===== src/rtl/vga_timing.sv =====
// vga_timing: parametrised VGA raster timing generator.
// Produces sync, blanking, active-select and raw x/y counters, advancing one
// pixel per pix_en. Line/frame start strobes mark entry to x==0 / (0,0).
// Timing is reprogrammable through a small config write channel. Writes land
// in staging registers, and a commit is applied at the next frame boundary
// after validation.
//
// Optional feature macro: VGA_TIMING_RASTER_IRQ_EN. When it is defined, an
// irq_line register and a raster-line irq strobe are built.
//
// Ports:
//   aclk, aresetn          clock, asynchronous active-low reset
//   pix_en                 advance one pixel on this edge
//   hsync, vsync           sync at configured polarity
//   hblank, vblank         outside horizontal/vertical active region
//   select                 active video
//   x, y                   raw pixel/line counters
//   line_start/frame_start one-cycle strobes on entry to x==0 / (0,0)
//   cfg_valid/cfg_ready    config write handshake
//   cfg_sel/cfg_data       0..7 staging fields, 8 commit, 9 irq line
//   cfg_err                one-cycle strobe: commit rejected
//   irq                    raster-line strobe
module vga_timing #(
    parameter int unsigned WIDTH    = 12,
    parameter int unsigned H_ACTIVE = 640,
    parameter int unsigned H_FRONT  = 16,
    parameter int unsigned H_SYNC   = 96,
    parameter int unsigned H_BACK   = 48,
    parameter int unsigned V_ACTIVE = 480,
    parameter int unsigned V_FRONT  = 10,
    parameter int unsigned V_SYNC   = 2,
    parameter int unsigned V_BACK   = 33,
    parameter logic        HSYNC_POL = 1'b0,
    parameter logic        VSYNC_POL = 1'b0
) (
    input  logic             aclk,
    input  logic             aresetn,
    input  logic             pix_en,
    output logic             hsync,
    output logic             vsync,
    output logic             hblank,
    output logic             vblank,
    output logic             select,
    output logic [WIDTH-1:0] x,
    output logic [WIDTH-1:0] y,
    output logic             line_start,
    output logic             frame_start,
    input  logic             cfg_valid,
    output logic             cfg_ready,
    input  logic [3:0]       cfg_sel,
    input  logic [WIDTH-1:0] cfg_data,
    output logic             cfg_err,
    output logic             irq
);

    // Totals need two extra bits: four WIDTH-bit fields can sum past 2^WIDTH.
    localparam int unsigned TW = WIDTH + 2;
    localparam logic [TW-1:0] LIMIT = TW'(1) << WIDTH;

    // Field index order: h_active, h_front, h_sync, h_back, v_active, v_front, v_sync, v_back.
    logic [WIDTH-1:0] live  [8];
    logic [WIDTH-1:0] stage [8];

    function automatic logic [WIDTH-1:0] rst_val(input int unsigned i);
        case (i)
            0:       return WIDTH'(H_ACTIVE);
            1:       return WIDTH'(H_FRONT);
            2:       return WIDTH'(H_SYNC);
            3:       return WIDTH'(H_BACK);
            4:       return WIDTH'(V_ACTIVE);
            5:       return WIDTH'(V_FRONT);
            6:       return WIDTH'(V_SYNC);
            default: return WIDTH'(V_BACK);
        endcase
    endfunction

    function automatic logic [TW-1:0] sum4(input logic [WIDTH-1:0] a, input logic [WIDTH-1:0] b,
                                           input logic [WIDTH-1:0] c, input logic [WIDTH-1:0] d);
        return TW'(a) + TW'(b) + TW'(c) + TW'(d);
    endfunction

    logic [TW-1:0]    h_total, v_total, sh_total, sv_total;
    logic             x_last, y_last, apply, stage_ok, apply_ok, xfer;
    logic [WIDTH-1:0] nx, ny;
    logic [WIDTH-1:0] d_ha, d_hf, d_hs, d_va, d_vf, d_vs;
    logic [TW-1:0]    hs_start, hs_end, vs_start, vs_end;
    logic             n_hsync, n_vsync;

    // Next position, commit validation and decode of the next position.
    always_comb begin
        h_total  = sum4(live[0], live[1], live[2], live[3]);
        v_total  = sum4(live[4], live[5], live[6], live[7]);
        sh_total = sum4(stage[0], stage[1], stage[2], stage[3]);
        sv_total = sum4(stage[4], stage[5], stage[6], stage[7]);
        x_last   = (TW'(x) == h_total - TW'(1));
        y_last   = (TW'(y) == v_total - TW'(1));
        xfer     = cfg_valid && cfg_ready;
        // A pending commit is exactly the state where cfg_ready is low.
        apply    = pix_en && x_last && y_last && !cfg_ready;
        stage_ok = (stage[0] != '0) && (stage[2] != '0) && (stage[4] != '0) && (stage[6] != '0)
                   && (sh_total <= LIMIT) && (sv_total <= LIMIT);
        apply_ok = apply && stage_ok;
        nx = x_last ? '0 : x + WIDTH'(1);
        ny = y;
        if (x_last) begin
            ny = y_last ? '0 : y + WIDTH'(1);
        end
        // The first position of a newly committed frame decodes with the new timing.
        d_ha = apply_ok ? stage[0] : live[0];
        d_hf = apply_ok ? stage[1] : live[1];
        d_hs = apply_ok ? stage[2] : live[2];
        d_va = apply_ok ? stage[4] : live[4];
        d_vf = apply_ok ? stage[5] : live[5];
        d_vs = apply_ok ? stage[6] : live[6];
        hs_start = TW'(d_ha) + TW'(d_hf);
        hs_end   = hs_start + TW'(d_hs);
        vs_start = TW'(d_va) + TW'(d_vf);
        vs_end   = vs_start + TW'(d_vs);
        n_hsync  = ((TW'(nx) >= hs_start) && (TW'(nx) < hs_end)) ? HSYNC_POL : !HSYNC_POL;
        n_vsync  = ((TW'(ny) >= vs_start) && (TW'(ny) < vs_end)) ? VSYNC_POL : !VSYNC_POL;
    end

    // Counters, registered decode outputs and strobes.
    always_ff @(posedge aclk or negedge aresetn) begin
        if (!aresetn) begin
            x           <= '0;
            y           <= '0;
            hsync       <= !HSYNC_POL;
            vsync       <= !VSYNC_POL;
            hblank      <= 1'b0;
            vblank      <= 1'b0;
            select      <= 1'b1;
            line_start  <= 1'b0;
            frame_start <= 1'b0;
            cfg_err     <= 1'b0;
        end else begin
            line_start  <= 1'b0;
            frame_start <= 1'b0;
            cfg_err     <= apply && !stage_ok;
            if (pix_en) begin
                x           <= nx;
                y           <= ny;
                hsync       <= n_hsync;
                vsync       <= n_vsync;
                hblank      <= (nx >= d_ha);
                vblank      <= (ny >= d_va);
                select      <= (nx < d_ha) && (ny < d_va);
                line_start  <= (nx == '0);
                frame_start <= (nx == '0) && (ny == '0);
            end
        end
    end

    // Staging/live timing registers and the commit handshake.
    always_ff @(posedge aclk or negedge aresetn) begin
        if (!aresetn) begin
            for (int i = 0; i < 8; i++) begin
                live[i]  <= rst_val(i);
                stage[i] <= rst_val(i);
            end
            cfg_ready <= 1'b1;
        end else begin
            if (xfer && !cfg_sel[3]) begin
                stage[cfg_sel[2:0]] <= cfg_data;
            end
            if (apply_ok) begin
                for (int i = 0; i < 8; i++) begin
                    live[i] <= stage[i];
                end
            end
            if (apply) begin
                cfg_ready <= 1'b1;
            end else if (xfer && (cfg_sel == 4'd8)) begin
                cfg_ready <= 1'b0;
            end
        end
    end

`ifdef VGA_TIMING_RASTER_IRQ_EN
    logic [WIDTH-1:0] irq_line;

    // Raster-line interrupt fires alongside line_start on the selected line.
    always_ff @(posedge aclk or negedge aresetn) begin
        if (!aresetn) begin
            irq_line <= '0;
            irq      <= 1'b0;
        end else begin
            if (xfer && (cfg_sel == 4'd9)) begin
                irq_line <= cfg_data;
            end
            irq <= pix_en && (nx == '0) && (ny == irq_line);
        end
    end
`else
    assign irq = 1'b0;
`endif

endmodule


===== config.mk =====
export PLATFORM = ihp-sg13g2
export DESIGN_NAME = vga_timing
export DESIGN_NICKNAME = d
export VERILOG_FILES = /design/src/rtl/vga_timing.sv
export SDC_FILE = /design/constraint.sdc
export NUM_CORES = 1
export LEC_CHECK = 0
export BUFFER_PORTS_ARGS = -buffer_cell sg13g2_buf_2
export CAP_MARGIN = 20
export CORE_MARGIN = 30
export CORE_UTILIZATION = 40
export DETAILED_ROUTE_END_ITERATION = 16
export PLACE_DENSITY_LB_ADDON = 0.2
export SLEW_MARGIN = 30
export SYNTH_ARGS = -nofsm -noshare
export SYNTH_HDL_FRONTEND = slang
export SYNTH_SLANG_ARGS = --single-unit

===== constraint.sdc =====
create_clock -name aclk -period 6 [get_ports aclk]
set_input_delay 0.3 -clock aclk [delete_from_list [all_inputs] [get_ports aclk]]
set_output_delay 0.3 -clock aclk [all_outputs]
set_load 0.01 [all_outputs]

Yosys cells after proc, flatten, opt, wreduce, memory -nomap -nowiden
Index checks and enable logic that the tools add are counted.
{"block": "word_totals", "register_bits": 225, "input_bits": 20, "out_inout_bits": 34, "elab_cells": 109}
{"block": "op_classes", "add_sub_neg": 20, "magnitude_cmp": 12, "n_eq_ne": 3, "mux": 18, "n_bitwise": 1, "reduce_logical": 28}
{"operator": "12-bit 2-to-1 mux", "n": 10}
{"operator": "96-bit bitwise mux", "n": 1}
{"operator": "13-bit by 12-bit adder with 14-bit output", "n": 6}
{"operator": "12-bit by 12-bit adder with 13-bit output", "n": 6}
{"operator": "14-bit by 12-bit adder with 14-bit output", "n": 4}
{"operator": "12-bit nonzero test", "n": 4}
{"operator": "12-bit demux with 3-bit select", "n": 1}
{"operator": "12-bit by 14-bit == test with 1-bit output", "n": 2}
{"operator": "14-bit by 13-bit <= comparator with 1-bit output (second input constant)", "n": 2}
{"operator": "12-bit by 14-bit less-than comparator with 1-bit output", "n": 2}
{"operator": "14-bit by 1-bit subtractor with 14-bit output (second input constant)", "n": 2}
{"operator": "12-bit by 13-bit greater-or-equal comparator with 1-bit output", "n": 2}
{"operator": "12-bit by 1-bit adder with 12-bit output (second input constant)", "n": 2}
{"operator": "12-bit greater-or-equal comparator", "n": 2}
{"operator": "12-bit logical NOT", "n": 2}
{"operator": "12-bit less-than comparator", "n": 2}
{"operator": "1-bit logical AND", "n": 18}
{"operator": "1-bit 2-to-1 mux", "n": 6}
{"operator": "4-bit == test (second input constant)", "n": 1}
{"operator": "4-bit greater-or-equal comparator (second input constant)", "n": 1}
{"operator": "4-bit by 1-bit less-than comparator with 1-bit output (second input constant)", "n": 1}
{"operator": "3-bit inverter with 4-bit output", "n": 1}
{"operator": "1-bit logical NOT", "n": 3}
{"operator": "2-bit nonzero test", "n": 1}

Logic depth before layout (Yosys ltp)
Gate-level depths: netlist of run 1.
{"block": "logic_depth", "depth_word": 15, "ltp_mapped": 39, "mapped_depth_nobuf": 28}

Least setup slack after synthesis of run 1
OpenSTA, ideal clock, no wires.
{"block": "synth_path", "path_kind": "flip-flop to flip-flop", "from": "reg live[56] (netlist name)", "to": "reg hsync", "setup_ns": 0.125, "arrival_ns": 4.233, "t_required_ns": 5.875, "path_slack_ns": 1.643, "stages_incl_launch_ff": 34, "n_path_buf": 7, "period_less_slack_ns": 4.357, "path_cell_list": "dfrbpq_1 -> buf_4 -> or3_1 -> buf_2 -> and3_1 -> buf_2 -> o21ai_1 -> a21o_1 -> buf_2 -> xnor2_1 -> xnor2_1 -> mux2_1 -> nor4_2 -> nand4_1 -> nor4_2 -> nand4_1 -> buf_4 -> nor4_2 -> buf_8 -> and2_1 -> buf_8 -> mux2_2 -> a21o_2 -> a21oi_2 -> o21ai_1 -> o21ai_1 -> a221oi_1 -> o21ai_1 -> nor2b_1 -> o21ai_1 -> or2_1 -> a21o_1 -> a221oi_1 -> o21ai_1"}
{"block": "synth_via", "elab_chain_cells": 13, "word_cells_on_any_way": 17, "classes_between": "4 x add/sub; 2 x order compare; 1 x eq/ne; 5 x mux; 5 x reduce/logical"}
{"item": "start, declared", "line_no": "61", "source": "logic [WIDTH-1:0] live [8];"}
{"item": "start signal, assigned by index", "line_no": "158", "source": "live[i] <= rst_val(i);"}
{"item": "start signal, assigned by index", "line_no": "168", "source": "live[i] <= stage[i];"}
{"item": "14-bit by 12-bit adder with 14-bit output *", "line_no": "79", "source": "return TW'(a) + TW'(b) + TW'(c) + TW'(d);"}
{"item": "14-bit by 1-bit subtractor with 14-bit output *", "line_no": "95", "source": "x_last = (TW'(x) == h_total - TW'(1));"}
{"item": "12-bit by 14-bit == test with 1-bit output *", "line_no": "95"}
{"item": "1-bit logical AND (3 in series)", "line_no": "99", "source": "apply = pix_en && x_last && y_last && !cfg_ready;"}
{"item": "1-bit logical AND", "line_no": "102", "source": "apply_ok = apply && stage_ok;"}
{"item": "12-bit 2-to-1 mux, on equally long branches", "line_no": "109, 110"}
{"item": "12-bit by 12-bit adder with 13-bit output", "line_no": "115", "source": "hs_start = TW'(d_ha) + TW'(d_hf);"}
{"item": "13-bit by 12-bit adder with 14-bit output", "line_no": "116", "source": "hs_end = hs_start + TW'(d_hs);"}
{"item": "12-bit by 14-bit less-than comparator with 1-bit output", "line_no": "119", "source": "n_hsync = ((TW'(nx) >= hs_start) && (TW'(nx) < hs_end)) ? HSYNC_POL : !HSYNC_POL;"}
{"item": "1-bit logical AND *", "line_no": "119"}
{"item": "1-bit 2-to-1 mux *", "line_no": "119"}
{"item": "end signal, assigned", "line_no": "128", "source": "hsync <= !HSYNC_POL;"}
{"item": "end signal, assigned", "line_no": "143", "source": "hsync <= n_hsync;"}
{"item": "end, declared", "line_no": "39", "source": "output logic hsync,"}
Mark *: on every way between the ends. The rest lies on a longest branch, timed or not.
A chain may end at the register's enable or synchronous reset.

Worst setup path after layout of run 1
{"block": "layout_path", "from": "reg live[15] (netlist name)", "to": "reg hsync"}
{"block": "layout_via", "elab_chain_cells": 13, "word_cells_on_any_way": 16, "classes_between": "5 x add/sub; 2 x order compare; 1 x eq/ne; 4 x mux; 4 x reduce/logical"}
{"item": "13-bit by 12-bit adder with 14-bit output *", "line_no": "79"}
{"item": "14-bit by 12-bit adder with 14-bit output *", "line_no": "79"}
{"item": "14-bit by 1-bit subtractor with 14-bit output *", "line_no": "96", "source": "y_last = (TW'(y) == v_total - TW'(1));"}
{"item": "12-bit by 14-bit == test with 1-bit output *", "line_no": "96"}
{"item": "1-bit logical AND * (2 in series)", "line_no": "99"}
{"item": "1-bit logical AND *", "line_no": "102"}
{"item": "12-bit 2-to-1 mux, on equally long branches", "line_no": "109, 110"}
{"item": "12-bit by 12-bit adder with 13-bit output", "line_no": "115"}
{"item": "13-bit by 12-bit adder with 14-bit output", "line_no": "116"}
{"item": "12-bit by 14-bit less-than comparator with 1-bit output", "line_no": "119"}
{"item": "1-bit logical AND *", "line_no": "119"}
{"item": "1-bit 2-to-1 mux *", "line_no": "119"}
Marked as above.

==> metrics.csv, run 1 <==
stage,metric,value,unit
status,run status,"complete, no violations",
floorplanning,I/O pin cnt,54,
worst_setup_path,CP bufs+invs,3,
synthesis,Synth top area share,0.263,
routing,wire length on Metal2,47300,microns
sta,RSZ-0062 raised after global routing,false,
layout,share of cells above drive strength 1,0.0370,
routing,WL Metal4,2880,microns
global_route,pin count of the biggest net entering global routing,9,
synthesis,"top cells by area, synth","dfrbpq_1 (26%), xnor2_1 (9.7%), mux2_1 (8.5%), buf_1 (6.1%), o21ai_1 (6.0%)",
synthesis,"Net Count, Synth",3283,
worst_setup_path,"delay-heaviest family, CP",simple AND/OR/NAND/NOR gates,
routing,Post-DRT Antenna Nets,0,
layout,sequential cell area,11000,sq um
worst_setup_path,"slowest stage cell, crit path",nand4_1,
cts,CTS Buf Count,38,
placement,hpwl dp,79400,microns
routing,drt total wl,96700,microns
layout,final net count,3129,
layout,ANT cells,0,
floorplanning,Die H,384,microns
routing,Metal3 wire len,46500,microns
job,MaxCap Viol Count,0,
global_route,gr usage total,0.0832,
worst_setup_path,CP Max Fanout,8,
sta,setup TNS,0,ns
global_route,Metal3 usage,0.145,
cts,Post-CTS Hold Buffers,0,
routing,DRC violations left,0,
floorplanning,area of the core,104000,sq um
synthesis,top_reg_cell synth,dfrbpq_1,
layout,Area Growth Syn to Fin,0.571,%
sta,Worst-Margin Slew,0.584,ns
worst_setup_path,Worst EP arrival,5.69,ns
floorplanning,tap cell count,0,
routing,Iteration-0 DRC Markers,1087,
worst_setup_path,Worst Setup End Kind,flip-flop,
placement,RD Place Congestion,0.499,
global_route,GRT overflow,0,
synthesis,sequential fraction of the synthesis area,0.263,
placement,# port buffers,52,
routing,via count,21500,
global_route,vias in the first global route,21200,
worst_setup_path,kind of critical path,flip-flop to flip-flop,
global_route,first-pass GRT wire length,147000,microns
floorplanning,row cnt,85,
cts,"Clk pin slew, worst setup/hold paths",0.02,ns
global_route,Metal2 Usage GRT,0.192,
sta,Final Hold Viols,0,
routing,drt wl/cell,31.1,microns
power,VDD IR max,0.00582,V
synthesis,Yosys warning count,1,
synthesis,Synth area leader,dfrbpq_1,
sta,Fmax,180,MHz
worst_setup_path,CP dominant cell by count,o21ai_1,
layout,Filler cells,6616,
sta,Final setup viols,0,
cts,Root Driver,buf_16,
floorplanning,die width,384,microns
routing,via/cell ratio,6.92,
power,cell leakage power,4040,nW
power,pwr/cell area,95.7,nW/um^2
synthesis,most common cell in the netlist,buf_1,
sta,slew margin rel.,0.767,
global_route,antenna violations before repair,0,
synthesis,Syn Inst Count,3263,
floorplanning,Initial Utilization,0.403,
synthesis,unique cell type count in the Yosys netlist,37,
floorplanning,DIE AREA,147000,sq um
layout,design area,42200,sq um
worst_setup_path,worst path required time,6.13,ns
cts,CTS tree,done,
cts,CTS Sinks,225,
layout,Util after Layout,0.406,
sta,Final min period,5.56,ns
synthesis,#FFs+latches synth,225,
placement,Placed Area,40200,sq um
global_route,Metal4 usage,0.000539,
hold_path,min-delay worst type,primary input to flip-flop,
sta,pins over their fanout limit,0,
sta,max-slew violations,0,
global_route,GRT busiest layer,Metal2,
worst_setup_path,"slowest stage delay, CP",0.34,ns
routing,drt first pass iters,4,
worst_setup_path,crit start category,flip-flop,
synthesis,Synth Area per Inst,12.9,sq um
cts,latest clock arrival within the worst-skew pair,0.27,ns
cts,H-tree levels,3,
layout,multi-input combinational cell area,26700,sq um
synthesis,"top cells by count, synth","buf_1 (353), nand2_1 (287), nor2_1 (282), xnor2_1 (279), o21ai_1 (278)",
cts,clk buf depth,3,
synthesis,cell area after technology mapping,41900,sq um
sta,skew final,0.00843,ns
sta,fin crit share,0.927,
sta,WHS,0.254,ns
[where the power goes]
group	total [W]	switching (W)	internal, W
clock	0.00154	0.000513	0.00102
combinational	0.000406	0.000255	0.000150
sequential	0.00209	0.0000366	0.00206
total	0.00403	0.000805	0.00322
[flip-flops by register name (all words and copies together), names as in the netlist]
register	flops
live	96
stage	96
x	12
y	12
cfg_err	1
cfg_ready	1
frame_start	1
hblank	1
hsync	1
line_start	1
select	1
vblank	1
vsync	1
[final cells by class]
| cell class | instances | area share |
|---|---|---|
| multi-input combinational | 2485 | 0.634 |
| tie | 1 | 0.000172 |
| inverter | 124 | 0.0160 |
| clock buffer | 42 | 0.0452 |
| clock inverter | 1 | 0.000129 |
| sequential | 225 | 0.261 |
| timing repair buffer | 234 | 0.0430 |
[cell families (layout without fill, tap and decap cells)]
kind of cell | Yosys count | count (layout) | synth area share
compound gates | 739 | 739 | 0.179
mux | 200 | 200 | 0.0867
other cells | 1 | 1 | 0.000173
xor+xnor | 377 | 377 | 0.131
simple gates | 1169 | 1169 | 0.242
buf+inv | 552 | 401 | 0.0992
flops | 225 | 225 | 0.263
[layout by cell type, fill, tap and decap left out, types with 5 or more instances in the layout]
cell	Yosys	final
nor3_1	82	82
xor2_1	98	98
buf_1	353	177
and2_1	68	68
a22oi_1	64	64
buf_2	57	55
and4_1	7	7
nand2_1	287	287
and3_1	22	22
or3_1	26	26
mux2_1	196	196
a221oi_1	63	63
o21ai_1	278	278
nor4_2	5	5
buf_16	2	42
nand3_1	105	105
xnor2_1	279	279
nor2b_1	63	63
inv_1	124	125
dfrbpq_1	225	225
a21oi_1	244	244
nor2_1	282	282
nand3b_1	17	17
nor4_1	37	37
nand2b_1	56	56
or2_1	53	53
nand4_1	45	45
a21o_1	87	87
or4_1	10	10
[path summary, 6_finish.rpt]
path / start / end / slack (ns) / depth (start not counted)
setup / recovery: live[15] / hsync / 0.44 / 30
hold / removal: cfg_data[4] / stage[52] / 0.25 / 2
setup reg to reg: live[15] / hsync / 0.44 / 30
hold reg to reg: stage[16] / stage[16] / 0.29 / 2
max in group asynchronous: aresetn / live[27] / 4.23 / 8
min in group asynchronous: aresetn / stage[89] / 0.29 / 1
[metrics by stage]
| step | cells | total power (W) | setup slack (ns) |
|---|---|---|---|
| final | 3112 | 0.00403 | 0.436 |
| after global routing | 3112 | 0.00414 | 0.0330 |
| after CTS | 3105 | 0.00404 | 0.435 |
| after detailed placement | 3062 | 0.00251 | 0.473 |
| after global placement | 3062 | 0.00251 | 0.592 |
| after floorplan | 3263 | 0.00237 | 1.64 |
[routing by layer]
metal   share of wire  up-vias
Metal5        0.00077        -
Metal4          0.030        7
Metal1              -    10800
Metal3           0.48      554
Metal2           0.49    10100
[repair_timing]
action | in CTS | in global routing
setup buffers | 0 | 7
endpoints found under the setup margin | 0 | 2
gates resized for setup | 0 | 0
No activity file was read; power rests on OpenSTA's default activity.
==> run 2, diff against run 1 <==
--- a/config.mk
+++ b/config.mk
@@ -7,7 +7,7 @@
 export LEC_CHECK = 0
 export BUFFER_PORTS_ARGS = -buffer_cell sg13g2_buf_2
 export CAP_MARGIN = 20
-export CORE_MARGIN = 30
+export CORE_MARGIN = 24
 export CORE_UTILIZATION = 40
 export DETAILED_ROUTE_END_ITERATION = 16
 export PLACE_DENSITY_LB_ADDON = 0.2
==> constraint.sdc (replaced) <==
create_clock -name aclk -period 6.43 [get_ports aclk]
set_input_delay 0.3215 -clock aclk [delete_from_list [all_inputs] [get_ports aclk]]
set_output_delay 0.3215 -clock aclk [all_outputs]
set_load 0.01 [all_outputs]
==> metrics.csv, run 2 (same netlist as run 1, synthesis figures left out) <==
stage,metric,value,unit,change
layout,share of cells above drive strength 1,0.0368,,was 0.0370
cts,CTS tree,done,,unchanged
routing,drt total wl,95700,microns,was 96700 microns
routing,drt wl/cell,30.9,microns,was 31.1 microns
sta,Final min period,5.65,ns,was 5.56 ns
power,Switching Power,0.000749,W,was 0.000805 W
worst_setup_path,Worst Setup End Kind,flip-flop,,unchanged
sta,slew margin rel.,0.730,,was 0.767
power,cell leakage power,4050,nW,was 4040 nW
cts,CTS Buf Count,38,,unchanged
cts,H-tree levels,3,,unchanged
global_route,GRT overflow,0,,unchanged
cts,Post-CTS Hold Buffers,0,,unchanged
power,pwr/cell area,89.5,nW/um^2,was 95.7 nW/um^2
cts,clk buf depth,3,,unchanged
floorplanning,die width,372,microns,was 384 microns
global_route,antenna violations before repair,0,,unchanged
worst_setup_path,RR Endpoint,hsync,,unchanged
global_route,first-pass GRT wire length,145000,microns,was 147000 microns
layout,"Cell Count, Final, Fillers Out",3097,,was 3112
sta,setup slack after layout,0.776,ns,was 0.436 ns
floorplanning,area of the core,104000,sq um,unchanged
global_route,gr usage total,0.0885,,was 0.0832
power,sequential share of power,0.519,,about the same
sta,pins over their fanout limit,0,,unchanged
worst_setup_path,R2R setup slack,0.78,ns,was 0.44 ns
job,MaxCap Viol Count,0,,unchanged
cts,Post-CTS Setup Inserts,0,,unchanged
power,Pint,0.00301,W,was 0.00322 W
worst_setup_path,worst path required time,6.57,ns,was 6.13 ns
worst_setup_path,"slowest stage cell, crit path",a221oi_1,,was nand4_1
floorplanning,tap cell count,0,,unchanged
placement,# port buffers,52,,unchanged
routing,via/cell ratio,6.89,,was 6.92
worst_setup_path,Worst EP arrival,5.80,ns,was 5.69 ns
cts,Root Driver,buf_16,,unchanged
layout,"commonest non-fill, non-tap cell in the layout",nand2_1,,unchanged
power,Sw Share,0.199,,was 0.200
sta,Worst-Margin Slew,0.677,ns,was 0.584 ns
power,Clock Power Share,0.381,,about the same
placement,hpwl dp,78300,microns,was 79400 microns
cts,latest clock arrival within the worst-skew pair,0.27,ns,about the same
power,combinational power share,0.100,,was 0.101
power,VDD IR max,0.00670,V,was 0.00582 V
sta,Fmax,177,MHz,was 180 MHz
layout,ANT cells,0,,unchanged
worst_setup_path,Setup crit end,hsync,,unchanged
routing,Post-DRT Antenna Nets,0,,unchanged
floorplanning,Die H,372,microns,was 384 microns
status,run status,"complete, no violations",,unchanged
sta,RSZ-0062 raised after global routing,false,,unchanged
placement,Placed Instances,3054,,was 3062
placement,RD Place Congestion,0.487,,was 0.499
worst_setup_path,RR Startpoint,live[3],,was live[15]
routing,wire length on Metal2,45900,microns,was 47300 microns
worst_setup_path,crit start category,flip-flop,,unchanged
sta,skew final,0.0133,ns,was 0.00843 ns
floorplanning,Initial Utilization,0.403,,unchanged
cts,"Clk pin slew, worst setup/hold paths",0.02,ns,about the same
worst_setup_path,"slowest stage delay, CP",0.37,ns,was 0.34 ns
global_route,pin count of the biggest net entering global routing,9,,unchanged
layout,final net count,3114,,was 3129
global_route,vias in the first global route,20800,,was 21200
layout,most frequent cells in the layout,"nand2_1 (287), nor2_1 (282), xnor2_1 (279)",,unchanged
layout,Regs by FF count,"live (96), stage (96)",,unchanged
routing,via count,21300,,was 21500
sta,Final Hold Viols,0,,unchanged
placement,Post-Place Worst Slack,0.734,ns,was 0.473 ns
worst_setup_path,Worst Setup SP,live[3],,was live[15]
floorplanning,DIE AREA,138000,sq um,was 147000 sq um
layout,Util after Layout,0.405,,was 0.406
worst_setup_path,kind of critical path,flip-flop to flip-flop,,unchanged
routing,Iteration-0 DRC Markers,1116,,was 1087
worst_setup_path,CP Max Fanout,8,,unchanged
worst_setup_path,CP bufs+invs,4,,was 3
sta,fin crit share,0.879,,was 0.927
floorplanning,row cnt,85,,unchanged
routing,WL Metal4,2880,microns,about the same
sta,Final setup viols,0,,unchanged
cts,CTS Sinks,225,,unchanged
routing,Metal3 wire len,46900,microns,was 46500 microns
worst_setup_path,"delay-heaviest family, CP",compound AO/OA/AOI/OAI gates,,was simple AND/OR/NAND/NOR gates
sta,setup TNS,0,ns,unchanged
layout,Area Growth Syn to Fin,0.281,%,was 0.571%
cts,post-cts resize count,0,,unchanged
worst_setup_path,critical path depth,30,,unchanged
routing,DRC violations left,0,,unchanged
worst_setup_path,number of cells on the worst reg-to-reg path,30,,unchanged
sta,max-slew violations,0,,unchanged
floorplanning,I/O pin cnt,54,,unchanged
hold_path,min-delay worst type,primary input to flip-flop,,unchanged
routing,drt first pass iters,7,,was 4
==> run 2: changes by cell type in the layout (fill, tap and decap cells not counted), sizes merged <==
cell,delta
buf,-15
==> run 2: how the worst min path moves through the flow <==
stage	startpoint	end	slack, ns	cells past startpoint
after detailed placement	stage[16]	stage[16]	0.30	2
after global routing	cfg_data[4]	stage[52]	0.23	2
final	cfg_data[4]	stage[52]	0.27	2
after CTS	cfg_data[4]	stage[52]	0.21	2
after global placement	select	select	0.30	2
after floorplan	hsync	hsync	0.26	2
==> run 2: worst reg2reg max path: cells and delay by family (launching register included) <==
kind / cells / stage delay [ns]
AND/OR/NAND/NOR: 6 / 1.23
XOR/XNOR: 4 / 0.78
AO/OA/AOI/OAI: 13 / 2.00
buffers and inverters: 4 / 0.71
flip-flops: 1 / 0.25
multiplexers: 3 / 0.57
==> run 2: final cells by class <==
| type | count | area, sq um |
|---|---|---|
| tie | 1 | 7.26 |
| inverter | 124 | 675 |
| sequential | 225 | 11000 |
| fill | 6607 | 61900 |
| clock buffer | 42 | 1910 |
| timing repair buffer | 219 | 1690 |
| clock inverter | 1 | 5.44 |
| multi-input combinational | 2485 | 26700 |
==> run 2: through the flow <==
stage | hold WS, ns | total power [W] | area, sq um
after floorplan | 0.262 | 0.00221 | 41900
after CTS | 0.211 | 0.00377 | 42000
after global placement | 0.301 | 0.00234 | 40100
after detailed placement | 0.299 | 0.00234 | 40100
after global routing | 0.227 | 0.00386 | 42000
final | 0.267 | 0.00376 | 42000
==> run 2: per-layer routing <==
| layer | part of all wire | vias to the layer above | track usage |
|---|---|---|---|
| Metal1 | - | 10800 | - |
| Metal2 | 0.48 | 10000 | 0.199 |
| Metal3 | 0.49 | 502 | 0.157 |
| Metal4 | 0.030 | 4 | 0.00150 |
| Metal5 | 0.00032 | - | 0 |
==> run 2: power groups by stage <==
stage | clock [W] | sequential, W | combinational [W]
3_5_place_dp | 0 | 0.00197 | 0.000375
3_3_place_gp | 0 | 0.00197 | 0.000370
6_report | 0.00143 | 0.00195 | 0.000376
5_1_grt | 0.00149 | 0.00196 | 0.000417
2_1_floorplan | 0 | 0.00195 | 0.000266
4_1_cts | 0.00144 | 0.00195 | 0.000377
==> run 3, diff against run 2 <==
--- a/config.mk
+++ b/config.mk
@@ -5,10 +5,12 @@
 export SDC_FILE = /design/constraint.sdc
 export NUM_CORES = 1
 export LEC_CHECK = 0
+export ABC_AREA = 1
 export BUFFER_PORTS_ARGS = -buffer_cell sg13g2_buf_2
 export CAP_MARGIN = 20
 export CORE_MARGIN = 24
 export CORE_UTILIZATION = 40
+export CTS_BUF_LIST = sg13g2_buf_8
 export DETAILED_ROUTE_END_ITERATION = 16
 export PLACE_DENSITY_LB_ADDON = 0.2
 export SLEW_MARGIN = 30
==> metrics.csv, run 3 <==
stage,metric,value,unit,change
sta,Final Hold Viols,0,,unchanged
routing,drt total wl,65700,microns,was 95700 microns
synthesis,Syn Inst Count,2677,,was 3263
sta,Final setup viols,0,,unchanged
synthesis,cell area after technology mapping,33200,sq um,was 41900 sq um
synthesis,top_reg_cell synth,dfrbpq_1,,unchanged
sta,RSZ-0062 raised after global routing,false,,unchanged
global_route,vias in the first global route,16000,,was 20800
power,VDD IR max,0.00353,V,was 0.00670 V
worst_setup_path,"delay-heaviest family, CP",simple AND/OR/NAND/NOR gates,,was compound AO/OA/AOI/OAI gates
sta,Worst-Margin Slew,0.765,ns,was 0.677 ns
routing,drt wl/cell,24.2,microns,was 30.9 microns
cts,clk buf depth,3,,unchanged
sta,pins over their fanout limit,0,,unchanged
placement,Placed Instances,2664,,was 3054
worst_setup_path,CP dominant cell by count,nand2_2,,
synthesis,unique cell type count in the Yosys netlist,38,,was 37
sta,setup TNS,0,ns,unchanged
floorplanning,I/O pin cnt,54,,unchanged
sta,WHS,0.181,ns,was 0.267 ns
synthesis,sequential fraction of the synthesis area,0.332,,was 0.263
worst_setup_path,crit start category,flip-flop,,unchanged
placement,Placed Area,32700,sq um,was 40100 sq um
floorplanning,tap cell count,0,,unchanged
layout,"commonest non-fill, non-tap cell in the layout",nand2_1,,unchanged
global_route,GRT overflow,0,,unchanged
power,cell leakage power,3100,nW,was 4050 nW
sta,max-slew violations,0,,unchanged
floorplanning,row cnt,75,,was 85
global_route,gr usage total,0.0762,,was 0.0885
cts,H-tree levels,3,,unchanged
routing,Post-DRT Antenna Nets,0,,unchanged
layout,"Cell Count, Final, Fillers Out",2712,,was 3097
routing,Iteration-0 DRC Markers,878,,was 1116
floorplanning,die width,336,microns,was 372 microns
worst_setup_path,Worst EP arrival,5.86,ns,was 5.80 ns
worst_setup_path,"slowest stage cell, crit path",nor2_1,,was a221oi_1
global_route,first-pass GRT wire length,103000,microns,was 145000 microns
synthesis,Synth area leader,dfrbpq_1,,unchanged
power,pwr/cell area,98.0,nW/um^2,was 89.5 nW/um^2
sta,skew final,0.00937,ns,was 0.0133 ns
sta,Fmax,176,MHz,was 177 MHz
floorplanning,DIE AREA,113000,sq um,was 138000 sq um
worst_setup_path,"slowest stage delay, CP",0.25,ns,was 0.37 ns
routing,via/cell ratio,5.85,,was 6.89
routing,drt first pass iters,5,,was 7
layout,share of cells above drive strength 1,0.0852,,was 0.0368
cts,CTS Buf Count,38,,unchanged
sta,fin crit share,0.886,,was 0.879
worst_setup_path,CP Max Fanout,8,,unchanged
status,run status,"complete, no violations",,unchanged
cts,CTS Sinks,225,,unchanged
synthesis,"top cells by count, synth","nand2_1 (629), inv_1 (266), xnor2_1 (251), dfrbpq_1 (225), o21ai_1 (196)",,"was buf_1 (353), nand2_1 (287), nor2_1 (282), xnor2_1 (279), o21ai_1 (278)"
worst_setup_path,worst path required time,6.60,ns,was 6.57 ns
layout,Area Growth Syn to Fin,1.74,%,was 0.281%
synthesis,"Net Count, Synth",2697,,was 3283
placement,RD Place Congestion,0.472,,was 0.487
cts,latest clock arrival within the worst-skew pair,0.29,ns,was 0.27 ns
synthesis,Yosys warning count,1,,unchanged
layout,sequential cell area,11000,sq um,unchanged
synthesis,Synth Area per Inst,12.4,sq um,was 12.9 sq um
sta,Final min period,5.69,ns,was 5.65 ns
sta,slew margin rel.,0.695,,was 0.730
layout,most frequent cells in the layout,"nand2_1 (629), inv_1 (267), xnor2_1 (251)",,"was nand2_1 (287), nor2_1 (282), xnor2_1 (279)"
job,MaxCap Viol Count,0,,unchanged
layout,ANT cells,0,,unchanged
hold_path,min-delay worst type,primary input to flip-flop,,unchanged
cts,Root Driver,buf_8,,was buf_16
synthesis,most common cell in the netlist,nand2_1,,was buf_1
synthesis,Synth top area share,0.332,,was 0.263
worst_setup_path,Worst Setup End Kind,flip-flop,,unchanged
synthesis,#FFs+latches synth,225,,unchanged
layout,final net count,2729,,was 3114
layout,Filler cells,5226,,was 6607
floorplanning,Initial Utilization,0.407,,was 0.403
floorplanning,area of the core,81500,sq um,was 104000 sq um
global_route,antenna violations before repair,0,,unchanged
placement,hpwl dp,54100,microns,was 78300 microns
layout,design area,33700,sq um,was 42000 sq um
synthesis,"top cells by area, synth","dfrbpq_1 (33%), nand2_1 (14%), xnor2_1 (11%), o21ai_1 (5.4%), inv_1 (4.4%)",,"was dfrbpq_1 (26%), xnor2_1 (9.7%), mux2_1 (8.5%), buf_1 (6.1%), o21ai_1 (6.0%)"
floorplanning,Die H,336,microns,was 372 microns
layout,multi-input combinational cell area,18900,sq um,was 26700 sq um
routing,via count,15900,,was 21300
routing,DRC violations left,0,,unchanged
global_route,pin count of the biggest net entering global routing,9,,unchanged
placement,# port buffers,52,,unchanged
layout,Regs by FF count,"live (96), stage (96)",,unchanged
worst_setup_path,kind of critical path,flip-flop to flip-flop,,unchanged
cts,"Clk pin slew, worst setup/hold paths",0.03,ns,was 0.02 ns
worst_setup_path,CP bufs+invs,2,,was 4
cts,CTS tree,done,,unchanged
## run 3: changes by cell type after synthesis, moves of 88 or more
| cell | change |
|---|---|
| mux2_1 | -176 |
| nand2_2 | +95 |
| a21oi_1 | -98 |
| buf_1 | -227 |
| nor2_1 | -88 |
| nand2_1 | +342 |
| inv_1 | +142 |
## run 3: what timing repair did
action	in CTS	in global routing
hold buffers	0	0
resized for setup	0	3
setup buffers	0	5
endpoints found under the setup margin	0	2
## run 3: per-layer routing
layer	global-route usage	up-vias	share of wire	wire, microns
Metal4	0.000113	0	0.025	1620
Metal5	0	-	0	0
Metal1	-	8650	-	-
Metal3	0.125	215	0.44	29000
Metal2	0.186	7013	0.53	35200
## run 3: worst reg2reg max path: cells and delay by family (launching register included)
| kind | cells | stage delay (ns) |
|---|---|---|
| AND/OR/NAND/NOR | 37 | 3.42 |
| XOR/XNOR | 5 | 0.72 |
| flip-flops | 1 | 0.24 |
| buffers and inverters | 2 | 0.46 |
| AO/OA/AOI/OAI | 5 | 0.76 |
## run 3: path summary, 6_finish.rpt
| kind | startpoint | to | slack (ns) | cells past startpoint |
|---|---|---|---|---|
| min in group asynchronous | aresetn | x[0] | 0.30 | 1 |
| min reg2reg | stage[75] | stage[75] | 0.29 | 2 |
| max in group asynchronous | aresetn | stage[27] | 4.56 | 7 |
| max | stage[61] | vsync | 0.74 | 49 |
| min | cfg_data[9] | stage[93] | 0.18 | 2 |
| max reg2reg | stage[61] | vsync | 0.74 | 49 |
## run 3: cells by family after synthesis
logic type                after synthesis  synth area share
AOI/OAI and AO/OA                     377             0.106
other                                   1          0.000219
xor gates and xnor gates              284             0.124
muxes                                  24            0.0133
and+or+nand+nor                      1320             0.327
buffers and inverters                 446            0.0972
DFF                                   225             0.332
## run 3: layout make-up
cell class              count  area share
multi-input cells        2005       0.561
flip-flops and latches    225       0.327
inverters                 280      0.0461
repair buffers            158      0.0371
clock buffers              41      0.0287
clock inverters             2    0.000699
tie cells                   1    0.000215
## run 3: through the flow
stage	setup WS, ns	util	total power [W]
floorplan	1.96	-	0.00231
global placement	0.708	0.401	0.00246
detailed placement	0.572	0.401	0.00246
CTS	0.536	0.413	0.00333
global route	0.0599	0.414	0.00344
finish	0.736	0.414	0.00331
## run 3: power by group
group          internal [W]  switching, W
Clock              0.000474      0.000394
Combinational      0.000170      0.000284
Sequential          0.00194     0.0000451
Total               0.00258      0.000722
